==> src/rtl/cdb_arbiter.sv <==
// Common data bus arbiter: per-source result FIFOs drained onto two CDB channels by round-robin.
// Optional CDB_FLUSH_EN adds the cataclysm input, which flushes queues, rr_ptr and outputs.
module cdb_arbiter #(
  parameter int unsigned NUM_SRC  = 4,
  parameter int unsigned DEPTH    = 2,
  parameter int unsigned ROB_SIZE = 16
) (
  input  logic                   clk,
  input  logic                   rst,
  input  logic [NUM_SRC-1:0]     src_valid,
  input  logic [NUM_SRC*6-1:0]   src_rob,
  input  logic [NUM_SRC*32-1:0]  src_data,
  output logic [NUM_SRC-1:0]     src_ready,
  output logic                   CDBisCast1,
  output logic [5:0]             CDBrobNum1,
  output logic [31:0]            CDBdata1,
  output logic                   CDBisCast2,
  output logic [5:0]             CDBrobNum2,
  output logic [31:0]            CDBdata2
`ifdef CDB_FLUSH_EN
  ,
  input  logic                   cataclysm
`endif
);

  localparam int unsigned PW = (DEPTH > 1) ? $clog2(DEPTH) : 1;
  localparam int unsigned CW = $clog2(DEPTH) + 1;
  localparam int unsigned SW = (NUM_SRC > 1) ? $clog2(NUM_SRC) : 1;
  localparam logic [5:0]  NO_TAG = 6'(ROB_SIZE);

  logic flush;
`ifdef CDB_FLUSH_EN
  assign flush = cataclysm;
`else
  assign flush = 1'b0;
`endif

  logic [5:0]    q_rob  [NUM_SRC][DEPTH];
  logic [31:0]   q_data [NUM_SRC][DEPTH];
  logic [PW-1:0] head   [NUM_SRC];
  logic [PW-1:0] tail   [NUM_SRC];
  logic [CW-1:0] count  [NUM_SRC];

  logic [NUM_SRC-1:0] push;
  logic [NUM_SRC-1:0] pop;
  logic [SW-1:0]      rr_ptr;
  logic [SW-1:0]      rr_next;
  logic [SW-1:0]      g1_idx;
  logic [SW-1:0]      g2_idx;
  logic               g1_vld;
  logic               g2_vld;

  function automatic logic [SW-1:0] wrap_idx(input logic [SW-1:0] base, input int unsigned off);
    return SW'((32'(base) + off) % NUM_SRC);
  endfunction

  // Invalid tags complete the handshake but never enter the queue.
  for (genvar gi = 0; gi < NUM_SRC; gi++) begin : g_src
    assign src_ready[gi] = (count[gi] != CW'(DEPTH));
    assign push[gi]      = src_valid[gi] & src_ready[gi] & (src_rob[6*gi +: 6] < NO_TAG);
    assign pop[gi]       = (g1_vld && (g1_idx == SW'(gi))) || (g2_vld && (g2_idx == SW'(gi)));
  end

  always_comb begin
    logic [SW-1:0] s;
    s       = '0;
    g1_vld  = 1'b0;
    g2_vld  = 1'b0;
    g1_idx  = '0;
    g2_idx  = '0;
    for (int unsigned k = 0; k < NUM_SRC; k++) begin
      s = wrap_idx(rr_ptr, k);
      if (count[s] != '0) begin
        if (!g1_vld) begin
          g1_vld = 1'b1;
          g1_idx = s;
        end else if (!g2_vld) begin
          g2_vld = 1'b1;
          g2_idx = s;
        end
      end
    end
    rr_next = rr_ptr;
    if (g2_vld)      rr_next = wrap_idx(g2_idx, 1);
    else if (g1_vld) rr_next = wrap_idx(g1_idx, 1);
  end

  always_ff @(posedge clk) begin
    for (int unsigned i = 0; i < NUM_SRC; i++) begin
      if (push[i]) begin
        q_rob[i][tail[i]]  <= src_rob[6*i +: 6];
        q_data[i][tail[i]] <= src_data[32*i +: 32];
      end
    end
  end

  always_ff @(posedge clk) begin
    if (rst || flush) begin
      for (int unsigned i = 0; i < NUM_SRC; i++) begin
        head[i]  <= '0;
        tail[i]  <= '0;
        count[i] <= '0;
      end
    end else begin
      for (int unsigned i = 0; i < NUM_SRC; i++) begin
        if (push[i]) tail[i] <= tail[i] + 1'b1;
        if (pop[i])  head[i] <= head[i] + 1'b1;
        count[i] <= count[i] + CW'(push[i]) - CW'(pop[i]);
      end
    end
  end

  always_ff @(posedge clk) begin
    if (rst || flush) begin
      rr_ptr     <= '0;
      CDBisCast1 <= 1'b0;
      CDBrobNum1 <= NO_TAG;
      CDBdata1   <= '0;
      CDBisCast2 <= 1'b0;
      CDBrobNum2 <= NO_TAG;
      CDBdata2   <= '0;
    end else begin
      rr_ptr     <= rr_next;
      CDBisCast1 <= g1_vld;
      CDBrobNum1 <= g1_vld ? q_rob[g1_idx][head[g1_idx]] : NO_TAG;
      CDBdata1   <= g1_vld ? q_data[g1_idx][head[g1_idx]] : '0;
      CDBisCast2 <= g2_vld;
      CDBrobNum2 <= g2_vld ? q_rob[g2_idx][head[g2_idx]] : NO_TAG;
      CDBdata2   <= g2_vld ? q_data[g2_idx][head[g2_idx]] : '0;
    end
  end

endmodule

==> config.mk <==
export PLATFORM = ihp-sg13g2
export DESIGN_NAME = cdb_arbiter
export DESIGN_NICKNAME = d
export VERILOG_FILES = /design/src/rtl/cdb_arbiter.sv
export SDC_FILE = /design/constraint.sdc
export NUM_CORES = 1
export LEC_CHECK = 0
export BUFFER_PORTS_ARGS = -buffer_cell sg13g2_buf_2
export CAP_MARGIN = 20
export CORE_MARGIN = 30
export CORE_UTILIZATION = 53
export DETAILED_ROUTE_END_ITERATION = 6
export PLACE_DENSITY_LB_ADDON = 0.1
export SYNTH_ARGS = -nofsm -noshare
export SYNTH_HDL_FRONTEND = slang
export SYNTH_SLANG_ARGS = --single-unit
==> constraint.sdc <==
create_clock -name clk -period 1.75 [get_ports clk]
set_input_delay 0.175 -clock clk [delete_from_list [all_inputs] [get_ports clk]]
set_output_delay 0.175 -clock clk [all_outputs]
set_load 0.02 [all_outputs]
# Word level (Yosys, flattened, before mapping)
# Memory sizes are Yosys's and may differ from the RTL's. A register that Yosys moved wholly into a read port is not among the register bits.
# Index checks and enable logic that the tools add are counted.
word_totals:
  inputBits: 158
  memories: 5
  mem_bits_rw: 320
  output_inout_bits: 82
  regBits: 80
  word_cells: 214
memory_table:
  columns: ["name", "depth", "word_bits", "rd", "rd_clocked_by_memory_dff", "write_ports", "line_no", "text"]
  rows:
  - ["q_data", 4, 64, 2, 0, 4, "39", "logic [31:0] q_data [NUM_SRC][DEPTH];"]
  - ["q_rob", 4, 12, 2, 0, 4, "38", "logic [5:0] q_rob [NUM_SRC][DEPTH];"]
  - ["count", 4, 2, 8, 1, 4, "42", "logic [CW-1:0] count [NUM_SRC];"]
  - ["head", 4, 1, 6, 0, 4, "40", "logic [PW-1:0] head [NUM_SRC];"]
  - ["tail", 4, 1, 4, 0, 4, "41", "logic [PW-1:0] tail [NUM_SRC];"]
op_classes:
  bitwise: 28
  n_reduce_logical: 25
  magnitude_cmp: 14
  n_eq_ne: 10
  n_mux: 104
  n_addsub: 21
op_table:
  columns: ["op", "count"]
  rows:
  - ["$mux W32", 10]
  - ["$mux W64", 4]
  - ["$demux W32 S1", 4]
  - ["$mux W6", 10]
  - ["$mux W12", 4]
  - ["$mux W2", 23]
  - ["$mux W1", 45]
  - ["$demux W6 S1", 4]
  - ["$lt A6 B5 Y1 const B", 4]
  - ["$ge A2 B2 Y1 const B", 6]
  - ["$logic_and A1 B1 Y1", 12]
  - ["$not A1 Y2", 6]
  - ["$or A1 B1 Y1", 12]
  - ["$reduce_bool A2 Y1", 5]
  - ["$add A1 B1 Y1 const B", 8]
  - ["$add A2 B1 Y2", 4]
  - ["$and A1 B1 Y1", 8]
  - ["$eq A2 B2 Y1 const B", 4]
  - ["$lt A2 B1 Y1 const B", 4]
  - ["$ne A2 B2 Y1 const B", 4]
  - ["$sub A2 B1 Y2", 4]
  - ["$add A2 B1 Y2 const B", 3]
  - ["$add A2 B2 Y2 const B", 2]
  - ["$eq A2 B1 Y1 const B", 2]
  - ["4 further kinds", 10]

# Longest topological paths before layout
# Gate-level depths: netlist of the first run.
depth:
  depth_word: 17
  ltp_mapped: 15
  depth_no_buf: 8

# Worst setup path after synthesis of the first run
# No wires, ideal clock.
synth_timing:
  kind: "flip-flop to flip-flop"
  from: "memory count[3][0] (netlist bit)"
  to: "register CDBdata2[25]"
  slack_ns: -0.021
  setup_time_ns: 0.132
  path_stages_with_launch: 14
  arrival_time_ns: 1.639
  period_less_slack_ns: 1.771
  cell_sequence: "dfrbpq_1 -> buf_8 -> or2_1 -> buf_4 -> mux4_1 -> buf_8 -> o21ai_1 -> and4_1 -> buf_2 -> buf_16 -> buf_4 -> mux4_1 -> nand2_2 -> a21oi_2"
synth_lines:
  columns: ["element", "line_no", "text"]
  rows:
  - ["start, declared", "42", null]
  - ["end signal, assigned", "129", "CDBdata2 <= g2_vld ? q_data[g2_idx][head[g2_idx]] : '0;"]
  - ["end, declared", "19", "output logic [31:0] CDBdata2"]

==> qor.yml, run 1 <==
outcome: "finished, violations left"
failing_checks: "negative setup slack"
global_route.usage.total_pct: 10.5
synth_top_cells_by_count: "402 x dfrbpq_1, 294 x mux2_1, 164 x mux4_1"
timing.max_slew.rel_slack_pct: 88.7
path_cells: "or2_1, mux4_1, buf_8, buf_8, buf_1, a21oi_2, a22oi_1, o21ai_1, buf_4, a22oi_1, mux2_1, mux2_1"
dr.first_iter.drc_count: 660
synthMostInstantiatedCell: "dfrbpq_1"
startpoint_type: "register"
path_buf_inv: 4
maximum_fanout_encountered_on_the_critical_timing_path: 5
detail_route.drc_violations: 0
sequential_cell_area_um2: 19700
layout.nets: 2560
critical_path.endpoint_type: "register"
setup_viol: 87
place.gp.congestion: 0.524
tapcell.inserted: 0
worst_path_dominant_cell_family: "multiplexers"
clock_transition_at_path_regs_ps: 30
max_cap_viols: 0
io-pin-count: 240
critPathArrivalTime_ps: 2140
design.die.area_um2: 104000
avgSynthCellArea_um2: 26.3
worst_pin_slew_ps: 283
grt_util_metal2_pct: 25.5
die_y_um: 323
placed_cells: 2146
clock_tree_from_tritoncts: "built"
synthToLayoutAreaGrowth_pct: 39.3
metal3_length_mm: 37.9
grt_max_degree: 9
clockRootBuffer: "buf_8"
clock-sinks: 402
grt.busiest_layer: "Metal2"
antenna_found_initial: 0
vias: 14060
worst_hold_path_type: "in2reg"
layout.cell_area.non_filler_um2: 51100
finalNonFillerCells: 2406
timing.critical_path.slowest_cell_delay_ps: 250
cts_max_level: 3
synth_top_area_share_pct: 53.7
drv_fanout: 0
setup_slack_ps: -160
detailedRoute.firstPassIterationCount: 4
aggregate_routed_wire_length_mm: 86.3
vias_in_the_first_global_route: 14915
syn-cell-area_um2: 36700
finClkSkew_ps: 9.95
post_route_cells_drive_above_1_share_pct: 30.6
dpl_wire_length_mm: 65.0
antenna_cells: 0
fin_crit_sh_pct: 109
worst-endpoint-required_ps: 1980
yosys_warnings: 1
total_clock_buffers_created_by_cts: 60
netlist_top_cells_area: "dfrbpq_1 54%, mux4_1 17%, mux2_1 15%"
worst-setup-path-type: "reg2reg"
filler_cells: 2574
synth_cells: 1397
cts_max_path_buffers: 3
multiInputGateArea_um2: 15800
place.port_buffers: 239
initial_util_pct: 53.6
fmaxAchievable_mhz: 524
synth_seq_area_share_pct: 53.7
die_width_um: 323
grt_overflow_total: 0
dpl_worst_slack_ps: -155
detail_route.wirelength.metal2_mm: 46.7
synthDistinctLibCells: 36
floorplan.core_area_um2: 68500
post-synth-top-area-cell: "dfrbpq_1"
finalSetupTns_ps: -7230
detailroute.wirelength.metal4_mm: 1.62
finalHoldViolations: 0
floorplan.rows: 69
max_slew_violation_count: 0
grtUsagemetal3_pct: 17.0
wire_length_of_the_first_global_routing_pass_mm: 122
fin_crit_ps: 1910
antenna_left: 0
ys_seq_elements: 402
clock_latency_ps: 350
gr-usage-metal4_pct: 0.0368
grt_setup_unrepaired: "yes"
critical-path-slowest-cell: "mux4_1"
yosys_most_used_dff: "dfrbpq_1"
detailed_place.area_um2: 43100
post_drt_via_cell_ratio: 5.84
wl_per_cell_um: 35.9
[kinds of logic (layout without fill, tap and decap cells)]
logic type	count (synthesis)	in the layout	share of synthesized area, %
muxes	458	458	31.6
DFF	402	402	53.7
and+or+nand+nor	265	265	5.90
buffers and inverters	147	755	5.17
AOI/OAI and AO/OA	112	112	3.15
xor gates and xnor gates	12	12	0.475
other	1	402	0.0198
[layout make-up]
type | instances | share of cell area [%]
tie | 402 | 5.71
clock buffer | 66 | 5.48
timing repair buffer | 673 | 19.1
sequential | 402 | 38.6
inverter | 16 | 0.178
multi-input combinational | 847 | 31.0
[per-layer routing]
metal	vias up	part of all wire, %
Metal1	7256	-
Metal2	6554	54
Metal3	244	44
Metal4	6	1.9
Metal5	-	0.028
[flip-flops by register name, summed over array words and instances (netlist names), named ones only]
register	count
CDBisCast2	1
head	4
CDBisCast1	1
count	8
CDBrobNum1	6
q_data	256
CDBdata1	32
tail	4
rr_ptr	2
q_rob	48
CDBrobNum2	6
CDBdata2	32
[cell usage in the layout, fill, tap and decap left out, types with 74 or more instances in the layout]
master           n
buf_8           80
buf_1          118
mux4_1         164
a21oi_2         74
dlygate4sd3_1  113
nand2_2        136
buf_16         110
tiehi          402
dfrbpq_1       397
mux2_1         294
buf_2          305
[metrics by stage]
step           hold WS [ps]  util, %
4_1_cts               0.265     72.0
5_1_grt              0.0504     74.6
6_report               40.4     74.6
3_3_place_gp            276     63.0
3_5_place_dp            281     63.0
2_1_floorplan           267        -
[worst reg2reg max path: stages, from the launching register on]
cell and delay (ps):
dfrbpq_1 170, or2_1 130, mux4_1 250, buf_8 110, buf_8 70, buf_1 70
a21oi_2 90, a22oi_1 90, o21ai_1 110, buf_4 190, a22oi_1 150, mux2_1 180
mux2_1 160
[path summary, 6_finish.rpt]
check	cells after the start	endpoint	start	slack, ps
worst min register to register	1	q_rob[2][11]$_DFFE_PP_	q_rob[2][11]$_DFFE_PP_	290
worst max register to register	12	count[3][1]$_SDFF_PP0_	count[1][0]$_SDFF_PP0_	-160
worst min-delay path	2	q_data[3][5]$_DFFE_PP_	src_data[101]	40
worst max-delay path	12	count[3][1]$_SDFF_PP0_	count[1][0]$_SDFF_PP0_	-160
[timing repair]
action | in CTS | in global routing
pin swaps | 63 | 79
gates resized for setup | 183 | 170
endpoints found under the setup margin | 85 | 93
hold buffers | 90 | 23
hold endpoints to repair | 157 | 29
setup buffers | 47 | 40
Power of run 1 is left out: the tool's default activity adds up to more than one toggle a clock period on the data nets, which glitch-free logic cannot reach.
==> run 2: changes to the inputs <==
Settings changed: CORE_MARGIN 30 to 35.
==> run 2 against run 1 <==
The flow still finishes with violations (negative setup slack); via count hardly changed; maximum frequency grew 0.79%; hold slack lost 3.0 ps; non-clock buffer count decreased by 11; wire length rose by 0.82%; cell count down 0.46%; critical endpoint is now CDBdata1[29]$_SDFF_PP0_.
==> qor.yml, run 2 (synthesis results as in run 1) <==
clockRootBuffer: "buf_8"
antenna_left: 0
failing_checks: "negative setup slack"
final_common_cell: "tiehi"
hold-path-cell-count: 2
finalSetupTns_ps: -7500
setup_viol: 87
antenna_found_initial: 0
worst-endpoint-required_ps: 1970
worst-setup-path-type: "reg2reg"
holdCritStartpoint: "src_data[58]"
timing.max_slew.rel_slack_pct: 84.3
detailedRoute.firstPassIterationCount: 5
setup_slack_ps: -145
clock-sinks: 402
crit-reg2reg-launch: "count[2][1]$_SDFF_PP0_"
rr_endpoint: "CDBdata1[29]$_SDFF_PP0_"
fin_crit_sh_pct: 108
number_of_flip_flops_in_the_largest_register: 256
dr.first_iter.drc_count: 781
finClkSkew_ps: 11.8
place.gp.congestion: 0.543
path_cells: "or2_1, mux4_1, buf_2, a221oi_1, o21ai_1, buf_8, mux4_1, buf_8, buf_16, buf_16, nand2_2, a21oi_2"
initial_util_pct: 54.3
synthToLayoutAreaGrowth_pct: 36.9
die_y_um: 333
startpoint_type: "register"
floorplan.rows: 68
path_buf_inv: 5
grtUsagemetal3_pct: 15.7
grt_max_degree: 9
layout.cell_area.non_filler_um2: 50200
worst_hold_path_type: "in2reg"
detail_route.drc_violations: 0
path_depth: 12
outcome: "finished, violations left"
min_to: "q_data[1][26]$_DFFE_PP_"
wire_length_of_the_first_global_routing_pass_mm: 124
cts_max_path_buffers: 3
critical-path-slowest-cell: "mux4_1"
grt_util_metal2_pct: 24.2
total_clock_buffers_created_by_cts: 60
finalNonFillerCells: 2395
finalHoldViolations: 0
layout.nets: 2549
fin_crit_ps: 1890
vias_in_the_first_global_route: 14714
ff2ff_path_depth: 12
most_used_cells_in_the_layout_excluding_fill_and_tap_cells: "402 x tiehi, 398 x dfrbpq_1, 302 x buf_2, 294 x mux2_1, 164 x mux4_1"
ff2ff_setup_slack_ps: -140
timing.critical_path.slowest_cell_delay_ps: 270
dpl_wire_length_mm: 66.3
die_width_um: 333
tapcell.inserted: 0
cts_max_level: 3
vias: 14051
max_cap_viols: 0
detailed_place.area_um2: 43700
design.die.area_um2: 111000
io-pin-count: 240
clock_latency_ps: 360
fmaxAchievable_mhz: 528
worst_path_dominant_cell_family: "buffers and inverters"
placed_cells: 2171
post_route_cells_drive_above_1_share_pct: 28.4
clock_tree_from_tritoncts: "built"
place.port_buffers: 239
wl_per_cell_um: 36.3
max_slew_violation_count: 0
floorplan.core_area_um2: 67500
global_route.usage.total_pct: 9.79
grt_setup_unrepaired: "yes"
critPathArrivalTime_ps: 2120
worst_pin_slew_ps: 393
maximum_fanout_encountered_on_the_critical_timing_path: 8
whs_ps: 37.3
clock_transition_at_path_regs_ps: 30
post_drt_via_cell_ratio: 5.87
aggregate_routed_wire_length_mm: 87.0
gr-usage-metal4_pct: 0.0376
grt_overflow_total: 0
antenna_cells: 0
critical_path.endpoint_type: "register"
drv_fanout: 0
grt.busiest_layer: "Metal2"
filler_cells: 2568
## run 2: cell count changes in the layout (fill, tap and decap cells not counted), sizes merged
cell and change:
dlygate4sd3 -14, buf +3
## run 2: worst max-delay path by stage
| stage | start | to |
|---|---|---|
| final | count[2][1]$_SDFF_PP0_ | CDBdata1[29]$_SDFF_PP0_ |
| after global routing | count[2][0]$_SDFF_PP0_ | CDBdata2[4]$_SDFF_PP0_ |
| after CTS | count[3][0]$_SDFF_PP0_ | CDBdata1[28]$_SDFF_PP0_ |
| after detailed placement | count[3][0]$_SDFF_PP0_ | CDBdata2[24]$_SDFF_PP0_ |
| after global placement | count[1][0]$_SDFF_PP0_ | CDBdata1[19]$_SDFF_PP0_ |
| after floorplan | count[3][0]$_SDFF_PP0_ | CDBdata2[16]$_SDFF_PP0_ |
## run 2: timing repair
item / CTS / global route
pin swaps: 51 / 38
cloned: 0 / 0
hold endpoints to repair: 136 / 21
hold buffers: 82 / 17
endpoints found under the setup margin: 90 / 98
resized for setup: 142 / 100
setup buffers: 34 / 26
## run 2: worst register-to-register path, stage by stage, from the launching register on
cell and delay [ps]:
dfrbpq_2 180, or2_1 140, mux4_1 260, buf_2 120, a221oi_1 130, o21ai_1 130, buf_8 110, mux4_1 270
buf_8 140, buf_16 100, buf_16 70, nand2_2 40, a21oi_2 60
## run 2: per-layer routing
metal / routed length (µm) / vias to the layer above
Metal5: 7 / -
Metal4: 1930 / 3
Metal1: - / 7210
Metal2: 47200 / 6567
Metal3: 37900 / 271
## run 2: layout make-up
class | count | area, µm² | area share (%)
flip-flops and latches | 402 | 19700 | 39.2
multi-input cells | 847 | 15600 | 31.1
inverters | 16 | 92.5 | 0.184
clock buffers | 66 | 2800 | 5.57
tie cells | 402 | 2920 | 5.81
repair buffers | 662 | 9080 | 18.1
## run 2: metrics by stage
| step | util [%] | setup slack (ps) |
|---|---|---|
| 3_3_place_gp | 64.7 | -175 |
| 5_1_grt | 74.4 | -242 |
| 4_1_cts | 72.7 | -135 |
| 6_report | 74.4 | -145 |
| 3_5_place_dp | 64.7 | -243 |
| 2_1_floorplan | - | 8.67 |
Power of run 2 is left out for the same reason.
==> run 3: changes to the inputs <==
Settings changed: CORE_MARGIN 35 to not set.
==> run 3 against run 2 <==
Non-clock buffer count fell by 1; clock skew rose by 3.3 ps; maximum frequency rose by 2.1%; the run still ends with negative setup slack unresolved; critical path depth fell by 2; global-route usage rose by 1.9 points; cell area rose by 0.52%; wire length fell by 6.6%; critical endpoint is now count[2][1]$_SDFF_PP0_; hold slack got worse by 2.2 ps; first-iteration DRC count fell by 6.3%.
==> qor.yml, run 3 (synthesis results as in run 1) <==
outcome: "finished, violations left"
failing_checks: "negative setup slack"
worst-setup-path-type: "reg2reg"
hold-path-cell-count: 2
vias_in_the_first_global_route: 14906
place.port_buffers: 239
floorplan.rows: 69
ff2ff_path_depth: 10
design.die.area_um2: 88800
cts_max_path_buffers: 3
number_of_flip_flops_in_the_largest_register: 256
global_route.usage.total_pct: 11.7
antenna_left: 0
grt_setup_unrepaired: "yes"
post_drt_via_cell_ratio: 5.82
die_width_um: 298
antenna_found_initial: 0
place.gp.congestion: 0.518
most_used_cells_in_the_layout_excluding_fill_and_tap_cells: "402 x tiehi, 396 x dfrbpq_1, 301 x buf_2, 294 x mux2_1, 164 x mux4_1"
finClkSkew_ps: 15.1
dpl_wire_length_mm: 61.1
critPathArrivalTime_ps: 2090
finalHoldViolations: 0
clock_transition_at_path_regs_ps: 30
worst-endpoint-required_ps: 1990
critical-path-slowest-cell: "mux4_1"
wl_per_cell_um: 33.9
grt_overflow_total: 0
aggregate_routed_wire_length_mm: 81.2
rr_endpoint: "count[2][1]$_SDFF_PP0_"
min_to: "q_data[3][60]$_DFFE_PP_"
timing.critical_path.slowest_cell_delay_ps: 250
fin_crit_ps: 1860
antenna_cells: 0
critical_path.endpoint_type: "register"
fin_crit_sh_pct: 106
detailedRoute.firstPassIterationCount: 4
timing.max_slew.rel_slack_pct: 88.1
max_cap_viols: 0
setup_viol: 82
clockRootBuffer: "buf_8"
worst_hold_path_type: "in2reg"
max_slew_violation_count: 0
grt_max_degree: 9
wire_length_of_the_first_global_routing_pass_mm: 118
worst_path_dominant_cell_family: "multiplexers"
worst_pin_slew_ps: 298
tapcell.inserted: 0
detail_route.drc_violations: 0
holdCritStartpoint: "src_data[124]"
filler_cells: 2619
final_common_cell: "tiehi"
io-pin-count: 240
fmaxAchievable_mhz: 539
cts_max_level: 3
startpoint_type: "register"
initial_util_pct: 53.6
path_buf_inv: 2
clock_latency_ps: 360
dr.first_iter.drc_count: 732
drv_fanout: 0
finalSetupTns_ps: -4050
crit-reg2reg-launch: "count[2][1]$_SDFF_PP0_"
sequential_cell_area_um2: 19700
total_clock_buffers_created_by_cts: 60
whs_ps: 35.1
ff2ff_setup_slack_ps: -110
setup_slack_ps: -107
vias: 13935
utilization_pct: 73.7
floorplan.core_area_um2: 68500
layout.nets: 2548
die_y_um: 298
path_cells: "buf_1, nor2_2, mux4_1, nand3_1, a21o_1, a221oi_1, buf_8, a22oi_1, mux2_1, mux2_1"
crit_path_frequent_cell: "mux2_1"
clock-sinks: 402
clock_tree_from_tritoncts: "built"
multiInputGateArea_um2: 15800
maximum_fanout_encountered_on_the_critical_timing_path: 7
synthToLayoutAreaGrowth_pct: 37.6
post_route_cells_drive_above_1_share_pct: 29.7
==> run 3: cell types whose count changed in the layout (fill, tap and decap cells not counted), moves of 4 or more <==
cell / before / now
nand2_2: 90 / 117
dlygate4sd3_1: 99 / 117
nand2_1: 69 / 42
a21oi_1: 18 / 6
a21oi_2: 67 / 79
buf_8: 87 / 73
buf_1: 126 / 117
buf_16: 94 / 98
==> run 3: area by class of cell <==
cell class	count	area share, %
multi-input cells	847	31.3
clock buffers	66	5.54
flip-flops and latches	402	39.0
inverters	16	0.180
tie cells	402	5.78
repair buffers	661	18.2
==> run 3: how the worst max path moves through the flow <==
stage                                 startpoint                       end  slack, ps  cells past startpoint
after floorplan           count[3][0]$_SDFF_PP0_   CDBdata2[16]$_SDFF_PP0_          9                     15
final                     count[2][1]$_SDFF_PP0_    count[2][1]$_SDFF_PP0_       -110                     10
after global routing      count[2][1]$_SDFF_PP0_  CDBrobNum1[4]$_SDFF_PP1_       -210                     13
after CTS                 count[3][1]$_SDFF_PP0_    count[2][1]$_SDFF_PP0_        -70                      9
after detailed placement  count[1][0]$_SDFF_PP0_    count[0][1]$_SDFF_PP0_       -160                     11
after global placement    count[2][0]$_SDFF_PP0_    count[0][1]$_SDFF_PP0_        -80                     11
==> run 3: metal layers <==
layer	part of all wire [%]	routed length [µm]	global-route usage, %	vias up
Metal4	2.4	1950	0.509	6
Metal3	43	34800	18.3	268
Metal2	55	44400	28.9	6454
Metal5	0.086	70	0	-
Metal1	-	-	-	7207
==> run 3: stage by stage <==
stage          setup slack (ps)  std cells  instance area (µm²)
2_1_floorplan              8.67       1798                39600
4_1_cts                   -69.9       2353                48800
3_3_place_gp              -80.1       2153                43200
5_1_grt                    -206       2394                50500
3_5_place_dp               -157       2153                43200
6_report                   -107       2394                50500
==> run 3: what timing repair did <==
action	CTS	global route
setup buffers	42	21
hold endpoints to repair	158	34
hold buffers	93	24
pin swaps	48	55
gates resized for setup	141	160
setup endpoints to repair	86	98
Power of run 3 is left out for the same reason.
